<file path="src/rtl/fifo_packer_pkg.sv">
// Shared types and helpers for the 1-bit FIFO drain/packer.
// Holds the FSM encoding, the counter-width function and partial-word alignment.
package fifo_packer_pkg;

  typedef enum logic [0:0] {
    FILL = 1'b0,
    HOLD = 1'b1
  } pk_state_e;

  localparam int MAX_W = 32;

  function automatic int cnt_w(input int width);
    return $clog2(width + 1);
  endfunction

  // Word holds cnt captured bits in the shift register's natural position;
  // move them to the top (msb_first) or bottom of a width-bit word, zero fill.
  function automatic logic [MAX_W-1:0] align_word(input logic [MAX_W-1:0] word,
                                                  input int width,
                                                  input int cnt,
                                                  input bit msb_first);
    logic [MAX_W-1:0] mask;
    int sh;
    mask = '1;
    mask = mask >> (MAX_W - width);
    sh   = width - cnt;
    if (msb_first) begin
      return (word << sh) & mask;
    end
    return word >> sh;
  endfunction

endpackage

</file>
<file path="src/rtl/fifo_packer_outreg.sv">
// Single-entry valid/ready output register; load has priority over release.
// Latency 1 cycle from load; holds data/cnt stable while out_valid && !out_ready.
module fifo_packer_outreg #(
  parameter int WIDTH = 8,
  parameter int CW    = 4
) (
  input  logic             clk,
  input  logic             rst,
  input  logic             load,
  input  logic [WIDTH-1:0] load_data,
  input  logic [CW-1:0]    load_cnt,
  input  logic             out_ready,
  output logic             out_valid,
  output logic [WIDTH-1:0] out_data,
  output logic [CW-1:0]    out_cnt
);

  always_ff @(posedge clk or negedge rst) begin
    if (!rst) begin
      out_valid <= 1'b0;
      out_data  <= '0;
      out_cnt   <= '0;
    end else if (load) begin
      out_valid <= 1'b1;
      out_data  <= load_data;
      out_cnt   <= load_cnt;
    end else if (out_valid && out_ready) begin
      out_valid <= 1'b0;
    end
  end

endmodule

</file>
<file path="src/rtl/fifo_bit_packer.sv">
// Drains a 1-bit FIFO and packs WIDTH bits per word, flush emits a zero-padded partial word.
// Word valid one edge after the last capture; a busy output slot parks the word in HOLD and stops reads.
module fifo_bit_packer
  import fifo_packer_pkg::*;
#(
  parameter int WIDTH     = 8,
  parameter int MSB_FIRST = 1
) (
  input  logic                    clk,
  input  logic                    rst,
  input  logic                    fifo_empty,
  input  logic                    fifo_dout,
  output logic                    fifo_rd,
  input  logic                    flush,
  output logic                    out_valid,
  input  logic                    out_ready,
  output logic [WIDTH-1:0]        out_data,
  output logic [cnt_w(WIDTH)-1:0] out_cnt
);

  localparam int CW = cnt_w(WIDTH);
  localparam logic [0:0]    ST_FILL = FILL;
  localparam logic [0:0]    ST_HOLD = HOLD;
  localparam logic [CW-1:0] FULL    = CW'(WIDTH);

  logic [0:0]       state;
  logic [CW-1:0]    iss_cnt;
  logic [CW-1:0]    cap_cnt;
  logic [CW-1:0]    hold_cnt;
  logic             rd_pend;
  logic             flush_pend;
  logic [WIDTH-1:0] sreg;

  logic             in_fill;
  logic             flush_req;
  logic [CW-1:0]    cap_next;
  logic [WIDTH-1:0] sreg_next;
  logic             word_done;
  logic             flush_svc;
  logic             emit;
  logic [CW-1:0]    emit_cnt;
  logic             slot_free;
  logic             hold_go;
  logic             load;
  logic [CW-1:0]    load_cnt;
  logic [WIDTH-1:0] load_data;

  assign in_fill   = (state == ST_FILL);
  assign fifo_rd   = in_fill && !fifo_empty && (iss_cnt < FULL) && !flush && !flush_pend;
  assign flush_req = flush || flush_pend;

  assign cap_next  = cap_cnt + CW'(rd_pend);
  assign sreg_next = !rd_pend         ? sreg :
                     (MSB_FIRST != 0) ? {sreg[WIDTH-2:0], fifo_dout} :
                                        {fifo_dout, sreg[WIDTH-1:1]};

  // A flush waits while a bit is still in flight so that bit joins the partial word.
  assign word_done = rd_pend && (cap_next == FULL);
  assign flush_svc = in_fill && flush_req && !rd_pend;
  assign emit      = word_done || (flush_svc && (cap_cnt != '0));
  assign emit_cnt  = word_done ? FULL : cap_cnt;

  assign slot_free = !out_valid || out_ready;
  assign hold_go   = !in_fill && out_valid && out_ready;
  assign load      = (in_fill && emit && slot_free) || hold_go;
  assign load_cnt  = hold_go ? hold_cnt : emit_cnt;
  assign load_data = WIDTH'(align_word(MAX_W'(sreg_next), WIDTH, int'(load_cnt), MSB_FIRST != 0));

  always_ff @(posedge clk or negedge rst) begin
    if (!rst) begin
      state      <= ST_FILL;
      iss_cnt    <= '0;
      cap_cnt    <= '0;
      hold_cnt   <= '0;
      rd_pend    <= 1'b0;
      flush_pend <= 1'b0;
      sreg       <= '0;
    end else begin
      rd_pend <= fifo_rd;
      if (in_fill) begin
        if (emit) begin
          iss_cnt    <= '0;
          cap_cnt    <= '0;
          flush_pend <= 1'b0;
          if (slot_free) begin
            sreg <= '0;
          end else begin
            sreg     <= sreg_next;
            hold_cnt <= emit_cnt;
            state    <= ST_HOLD;
          end
        end else if (flush_svc) begin
          iss_cnt    <= '0;
          cap_cnt    <= '0;
          flush_pend <= 1'b0;
        end else begin
          if (fifo_rd) begin
            iss_cnt <= iss_cnt + CW'(1);
          end
          cap_cnt <= cap_next;
          sreg    <= sreg_next;
          if (flush) begin
            flush_pend <= 1'b1;
          end
        end
      end else begin
        if (flush) begin
          flush_pend <= 1'b1;
        end
        if (hold_go) begin
          state   <= ST_FILL;
          sreg    <= '0;
          iss_cnt <= '0;
          cap_cnt <= '0;
        end
      end
    end
  end

  fifo_packer_outreg #(
    .WIDTH (WIDTH),
    .CW    (CW)
  ) u_outreg (
    .clk       (clk),
    .rst       (rst),
    .load      (load),
    .load_data (load_data),
    .load_cnt  (load_cnt),
    .out_ready (out_ready),
    .out_valid (out_valid),
    .out_data  (out_data),
    .out_cnt   (out_cnt)
  );

endmodule
</file>
<file path="config.mk">
export PLATFORM = ihp-sg13g2
export DESIGN_NAME = fifo_bit_packer
export DESIGN_NICKNAME = d
export VERILOG_FILES = /design/src/rtl/fifo_packer_pkg.sv /design/src/rtl/fifo_packer_outreg.sv /design/src/rtl/fifo_bit_packer.sv
export SDC_FILE = /design/constraint.sdc
export NUM_CORES = 1
export LEC_CHECK = 0
export ABC_AREA = 0
export BUFFER_PORTS_ARGS = -buffer_cell sg13g2_buf_2
export CAP_MARGIN = 20
export CORE_MARGIN = 24
export CORE_UTILIZATION = 54
export DETAILED_ROUTE_END_ITERATION = 10
export PLACE_DENSITY_LB_ADDON = 0.1
export SETUP_SLACK_MARGIN = 0.05
export SKIP_CTS_REPAIR_TIMING = 1
export SLEW_MARGIN = 15
export SYNTH_ARGS = -nofsm -noshare
export SYNTH_HDL_FRONTEND = slang
export SYNTH_SLANG_ARGS = --single-unit
</file>
<file path="constraint.sdc">
create_clock -name clk -period 1.3 [get_ports clk]
set_clock_uncertainty 0.2 [all_clocks]
set_input_delay 0.13 -clock clk [delete_from_list [all_inputs] [get_ports clk]]
set_output_delay 0.13 -clock clk [all_outputs]
set_load 0.005 [all_outputs]
</file>
==> results of run 1 <==
synth_stat cells, types with 3 or more instances:
library cell | number | area share [%]
a21oi_1 | 23 | 5.0
a21o_1 | 6 | 1.8
nand2_1 | 23 | 4.0
inv_1 | 15 | 1.9
and2_1 | 17 | 3.7
buf_4 | 3 | 1.0
buf_1 | 6 | 1.0
buf_2 | 3 | 0.65
xnor2_1 | 4 | 1.4
o21ai_1 | 25 | 5.4
nor3_1 | 8 | 1.7
nand3b_1 | 5 | 1.5
a221oi_1 | 6 | 2.1
mux2_2 | 3 | 1.4
dfrbpq_1 | 36 | 42
a22oi_1 | 11 | 2.8
buf_8 | 5 | 2.8
mux2_1 | 10 | 4.3
nand2b_1 | 9 | 1.9
nand3_1 | 9 | 1.9
nor2_1 | 18 | 3.1
nor2b_1 | 6 | 1.3
nand4_1 | 4 | 1.0
cell usage in the layout, fill, tap and decap left out, drive strengths merged:
cell         instances
a21o                 6
a21oi               23
a221oi               6
a22oi               11
and2                18
and3                 2
and4                 1
buf                135
dfrbpq              36
dlygate4sd3          1
inv                 19
mux2                13
mux4                 2
nand2               23
nand2b               9
nand3                9
nand3b               5
nand4                4
nor2                20
nor2b                7
nor3                 8
nor4                 3
o21ai               25
or2                  2
or3                  1
or4                  2
xnor2                4
path summary, 6_finish.rpt:
kind	startpoint	endpoint	slack, ns	cells after the start
worst min-delay path	fifo_empty	rd_pend$_DFF_PN0_	-0.006	4
min in group asynchronous	rst	iss_cnt[2]$_DFFE_PN0P_	0.32	2
max in group asynchronous	rst	cap_cnt[1]$_DFFE_PN0P_	0.30	3
worst max register to register	cap_cnt[1]$_DFFE_PN0P_	sreg[6]$_DFFE_PN0P_	-0.14	8
worst min register to register	u_outreg.out_data[3]$_DFFE_PN0P_	u_outreg.out_data[3]$_DFFE_PN0P_	0.08	2
worst max-delay path	cap_cnt[1]$_DFFE_PN0P_	sreg[6]$_DFFE_PN0P_	-0.14	8
power by group:
part           total, mW  internal (mW)  switching [mW]
Sequential          1.91           1.80           0.119
Clock              0.522          0.262           0.259
Combinational       1.78          0.934           0.850
Total               4.22           2.99            1.23
flip-flops by register name, indices dropped and copies added, names as in the netlist:
| register | cells |
|---|---|
| sreg | 8 |
| u_outreg.out_data | 8 |
| cap_cnt | 4 |
| hold_cnt | 4 |
| iss_cnt | 4 |
| u_outreg.out_cnt | 4 |
| flush_pend | 1 |
| rd_pend | 1 |
| state | 1 |
| u_outreg.out_valid | 1 |
metal layers:
metal,vias up,global-route usage [%],share of wire (%)
Metal2,1063,15.81,51
Metal3,53,10.67,45
Metal4,0,0,4.1
Metal1,1234,-,-
Metal5,-,0,0
critical path, cell delays in order, from the launching register on:
cell and delay [ns]:
dfrbpq_2 0.21, buf_1 0.08, nor4_2 0.17, buf_2 0.13, nor2_2 0.03, o21ai_1 0.17
o21ai_1 0.17, a22oi_1 0.12, inv_1 0.05
kinds of logic (layout without fill, tap and decap cells):
logic type / after synthesis / after routing / synth area share (%)
flops: 36 / 36 / 41.85
buf+inv: 32 / 155 / 7.448
compound gates: 71 / 71 / 17.04
xor+xnor: 4 / 4 / 1.378
simple gates: 114 / 114 / 24.75
mux: 15 / 15 / 7.534
area by class of cell:
type | count | area [µm²]
Fill cell | 340 | 1905
Clock inverter | 4 | 21.77
Sequential cell | 36 | 1774
Clock buffer | 9 | 130.6
Timing Repair Buffer | 127 | 1185
Inverter | 15 | 87.09
Multi-Input combinational cell | 204 | 2241
through the flow:
step / TNS, ns / hold slack (ns) / std cells
2_1_floorplan: -0.7116 / 0.02701 / 272
3_3_place_gp: -2.542 / 0.07028 / 368
3_5_place_dp: -2.577 / 0.07457 / 368
4_1_cts: -3.138 / -0.07983 / 381
5_1_grt: -3.534 / -0.02050 / 395
6_report: -1.941 / -0.006353 / 395
==> results.sh, run 1 <==
export IMPL_status="finished, violations left"
export IMPL_violations="negative hold slack, negative setup slack"
export IMPL_drv_fanout=0
export IMPL_cp_start_kind="register"
export IMPL_ant_nets=0
export IMPL_cellLeakagePower_nw=155.0
export IMPL_place_ws_ns=-0.1586
export IMPL_drv_slew=0
export IMPL_drive_gt1_share_pct=23.29
export IMPL_numCtsBuffers=9
export IMPL_setup_violations_final=23
export IMPL_avgRoutedWirePerCell_um=21.81
export IMPL_routed_wl_um=8615
export IMPL_final_hold_viol_count=1
export IMPL_die_width_um=136.3
export IMPL_nNetsFinal=399
export IMPL_vias=2350
export IMPL_timing_final_ws_setup_ns=-0.1404
export IMPL_dr_pass1_iters=4
export IMPL_initial_core_util_pct=57.39
export IMPL_maxCapViolations=0
export IMPL_syn2layout_area_growth_pct=29.06
export IMPL_metal3_length_um=3905
export IMPL_cts_sinks=36
export IMPL_power_total_mw=4.220
export IMPL_grt_pass1_wl_um=13390
export IMPL_crit_required_ns=1.22
export IMPL_arrival_ns=1.36
export IMPL_die_height_um=136.3
export IMPL_grt_max_degree=9
export IMPL_antennaDiodeCount=0
export IMPL_drt_initial_drc_count=137
export IMPL_synth_cell_type_count=35
export IMPL_htree_levels=3
export IMPL_synth_seq_cells=36
export IMPL_tightest_slew_ns=0.2377
export IMPL_grt_overflow=0
export IMPL_fin_util_pct=74.06
export IMPL_clk_latency_ns=0.23
export IMPL_via_per_inst=5.949
export IMPL_hold_path_class="in2reg"
export IMPL_finalCritPeriodShare_pct=110.8
export IMPL_fp_dieArea_um2=18590
export IMPL_place_congestion=0.4605
export IMPL_metal2_length_um=4358
export IMPL_vdd_drop_max_mv=10.33
export IMPL_period_minus_slack_ns=1.440
export IMPL_critPathKind="reg2reg"
export IMPL_grt_pass1_vias=2345
export IMPL_syn_inst=272
export IMPL_cts_tree="done"
export IMPL_synthesis_area_um2=4215
export IMPL_max_slew_margin_pct=90.52
export IMPL_dpl_cell_area_um2=4901
export IMPL_synthesis_nets=278
export IMPL_syn_avg_cell_area_um2=15.50
export IMPL_critPathCaptureType="register"
export IMPL_clock_path_buffers=2
export IMPL_io_pins=20
export IMPL_rsz0062_at_grt="true"
export IMPL_wl_metal4_um=351
export IMPL_dp_hpwl_um=6492
export IMPL_cp_max_fo=5
export IMPL_coreArea_um2=7345
export IMPL_antenna_found_initial=0
export IMPL_grt_use_total_pct=6.474
export IMPL_cts_root_buf="buf_4"
export IMPL_io_buffer_count=19
export IMPL_power_density_nw_per_um2=775.9
export IMPL_tap_cell_count=0
export IMPL_path_clk_slew_ns=0.04
export IMPL_stdcell_area_um2=5440
export IMPL_holdWs_ns=-0.006353
export IMPL_rows=22
export IMPL_drc=0
export IMPL_max_freq_ghz=0.6942
export IMPL_synth_top_flop_cell="dfrbpq_1"
export IMPL_yosysWarningCount=1
export IMPL_synth_seq_area_share_pct=41.85
(Power assumes the default switching activity.)
==> run 2: changes to the inputs <==
--- a/config.mk
+++ b/config.mk
@@ -10,7 +10,9 @@
 export CAP_MARGIN = 20
 export CORE_MARGIN = 24
 export CORE_UTILIZATION = 54
+export CTS_CLUSTER_DIAMETER = 200
 export DETAILED_ROUTE_END_ITERATION = 10
+export MAX_ROUTING_LAYER = Metal4
 export PLACE_DENSITY_LB_ADDON = 0.1
 export SETUP_SLACK_MARGIN = 0.05
 export SKIP_CTS_REPAIR_TIMING = 1
==> run 2 against run 1 <==
Against the previous run:
- the run still ends with negative hold slack, negative setup slack unresolved
- setup slack better by 0.0080 ns
- register-to-register slack hardly changed
- global-route usage is 2.5 points higher
- via count is 0.60% higher
- first-iteration DRC count is 20% higher
- sequential share of layout area hardly changed
- flip-flop and latch count stayed put
- critical path type unchanged
- largest power group unchanged
==> results.sh, run 2 (same netlist as run 1, synthesis figures left out) <==
export IMPL_status="finished, violations left"
export IMPL_violations="negative hold slack, negative setup slack"
export IMPL_drive_gt1_share_pct=23.23
export IMPL_io_buffer_count=19
export IMPL_drt_initial_drc_count=165
export IMPL_place_congestion=0.5630
export IMPL_die_height_um=136.3
export IMPL_cellLeakagePower_nw=154.9
export IMPL_drc=0
export IMPL_htree_levels=3
export IMPL_path_clk_slew_ns=0.04
export IMPL_cp_max_fo=5
export IMPL_clk_latency_ns=0.23
export IMPL_setup_violations_final=23
export IMPL_power_density_nw_per_um2=774.2
export IMPL_cpPeakStageDelay_ns=0.22
export IMPL_path_buf_inv=2
export IMPL_maxCapViolations=0
export IMPL_vias=2364
export IMPL_drv_fanout=0
export IMPL_combPwrFrac_pct=42.4
export IMPL_die_width_um=136.3
export IMPL_max_slew_margin_pct=90.39
export IMPL_grt_max_degree=9
export IMPL_path_delay_family="compound AO/OA/AOI/OAI gates"
export IMPL_cts_tree="done"
export IMPL_antenna_found_initial=0
export IMPL_grt_use_total_pct=8.993
export IMPL_seqPwrFrac_pct=45.4
export IMPL_final_common_cell="buf_1"
export IMPL_grt_pass1_vias=2364
export IMPL_switching_share_pct=28.99
export IMPL_period_minus_slack_ns=1.432
export IMPL_stdcell_area_um2=5441
export IMPL_cp_depth=7
export IMPL_drv_slew=0
export IMPL_rr_worst_depth=7
export IMPL_critPathCaptureType="register"
export IMPL_fillerInstances=338
export IMPL_arrival_ns=1.35
export IMPL_syn2layout_area_growth_pct=29.10
export IMPL_holdWs_ns=-0.002728
export IMPL_antennaDiodeCount=0
export IMPL_cts_sinks=36
export IMPL_place_ws_ns=-0.1586
export IMPL_finalCritPeriodShare_pct=110.2
export IMPL_routed_wl_um=8628
export IMPL_reg_top3="sreg (8), u_outreg.out_data (8)"
export IMPL_final_hold_viol_count=1
export IMPL_coreArea_um2=7345
export IMPL_rsz0062_at_grt="true"
export IMPL_crit_path_top_delay_cell="dfrbpq_2"
export IMPL_dpl_cell_area_um2=4901
export IMPL_avgRoutedWirePerCell_um=21.79
export IMPL_clock_path_buffers=2
export IMPL_vdd_drop_max_mv=10.45
export IMPL_grt_pass1_wl_um=13380
export IMPL_timing_final_ws_setup_ns=-0.1324
export IMPL_hold_path_class="in2reg"
export IMPL_final_cell_mix="buf_1 (80), buf_2 (32), dfrbpq_1 (30)"
export IMPL_pwr_share_clk_pct=12.3
export IMPL_rows=22
export IMPL_max_freq_ghz=0.6981
export IMPL_cp_start_kind="register"
export IMPL_dp_hpwl_um=6492
export IMPL_dr_pass1_iters=4
export IMPL_crit_required_ns=1.22
export IMPL_hold_depth=4
export IMPL_grt_overflow=0
export IMPL_p_sw_mw=1.221
export IMPL_tap_cell_count=0
export IMPL_nNetsFinal=400
export IMPL_initial_core_util_pct=57.39
export IMPL_ant_nets=0
export IMPL_tightest_slew_ns=0.2408
export IMPL_cts_root_buf="buf_4"
export IMPL_p_int_mw=2.992
export IMPL_numCtsBuffers=9
export IMPL_cp_cell_sequence="and3_1, buf_2, a22oi_1, o21ai_1, o21ai_1, a22oi_1, inv_1"
export IMPL_fp_dieArea_um2=18590
export IMPL_critPathKind="reg2reg"
export IMPL_io_pins=20
export IMPL_via_per_inst=5.970
-- run 2: cell count changes in the layout (fill, tap and decap cells not counted) --
cell	delta
buf_4	-1
buf_1	+1
buf_2	+1
-- run 2: final cells by class --
type,instances,area [µm²],area share [%]
Clock buffer,9,130.6,2.401
Clock inverter,4,21.77,0.4001
Inverter,15,87.09,1.601
Multi-Input combinational cell,204,2241,41.18
Sequential cell,36,1774,32.61
Timing Repair Buffer,128,1187,21.81
-- run 2: worst paths after layout --
kind / startpoint / endpoint / slack [ns]
max: cap_cnt[1]$_DFFE_PN0P_ / sreg[6]$_DFFE_PN0P_ / -0.13
min: fifo_empty / rd_pend$_DFF_PN0_ / -0.003
max reg2reg: cap_cnt[1]$_DFFE_PN0P_ / sreg[6]$_DFFE_PN0P_ / -0.13
min reg2reg: u_outreg.out_data[3]$_DFFE_PN0P_ / u_outreg.out_data[3]$_DFFE_PN0P_ / 0.08
max in group asynchronous: rst / cap_cnt[1]$_DFFE_PN0P_ / 0.30
min in group asynchronous: rst / iss_cnt[2]$_DFFE_PN0P_ / 0.32
-- run 2: power groups by stage --
stage / Combinational (mW) / Sequential [mW] / Clock [mW]
after global placement: 1.44 / 1.91 / 0
after detailed placement: 1.46 / 1.92 / 0
after CTS: 1.47 / 1.90 / 0.535
final: 1.79 / 1.91 / 0.517
after global routing: 1.95 / 1.94 / 0.579
after floorplan: 0.993 / 1.89 / 0
-- run 2: tightest hold or removal path: cells and delay by family --
family	cells	cell delay [ns]
simple gates	1	0.04
buf+inv	3	0.21
-- run 2: stage by stage --
stage | instances | utilization, % | power, mW | TNS, ns
floorplan | 272 | - | 2.880 | -0.7116
global route | 396 | 74.09 | 4.469 | -3.584
detailed placement | 368 | 66.72 | 3.375 | -2.577
finish | 396 | 74.09 | 4.213 | -1.818
global placement | 368 | 66.72 | 3.352 | -2.542
CTS | 381 | 68.80 | 3.899 | -3.138
-- run 2: per-layer routing --
layer / track usage (%) / vias up / wire [µm]
Metal1: - / 1232 / -
Metal4: 0 / 0 / 386
Metal2: 15.83 / 1074 / 4324
Metal5: - / - / 0
Metal3: 10.65 / 58 / 3917
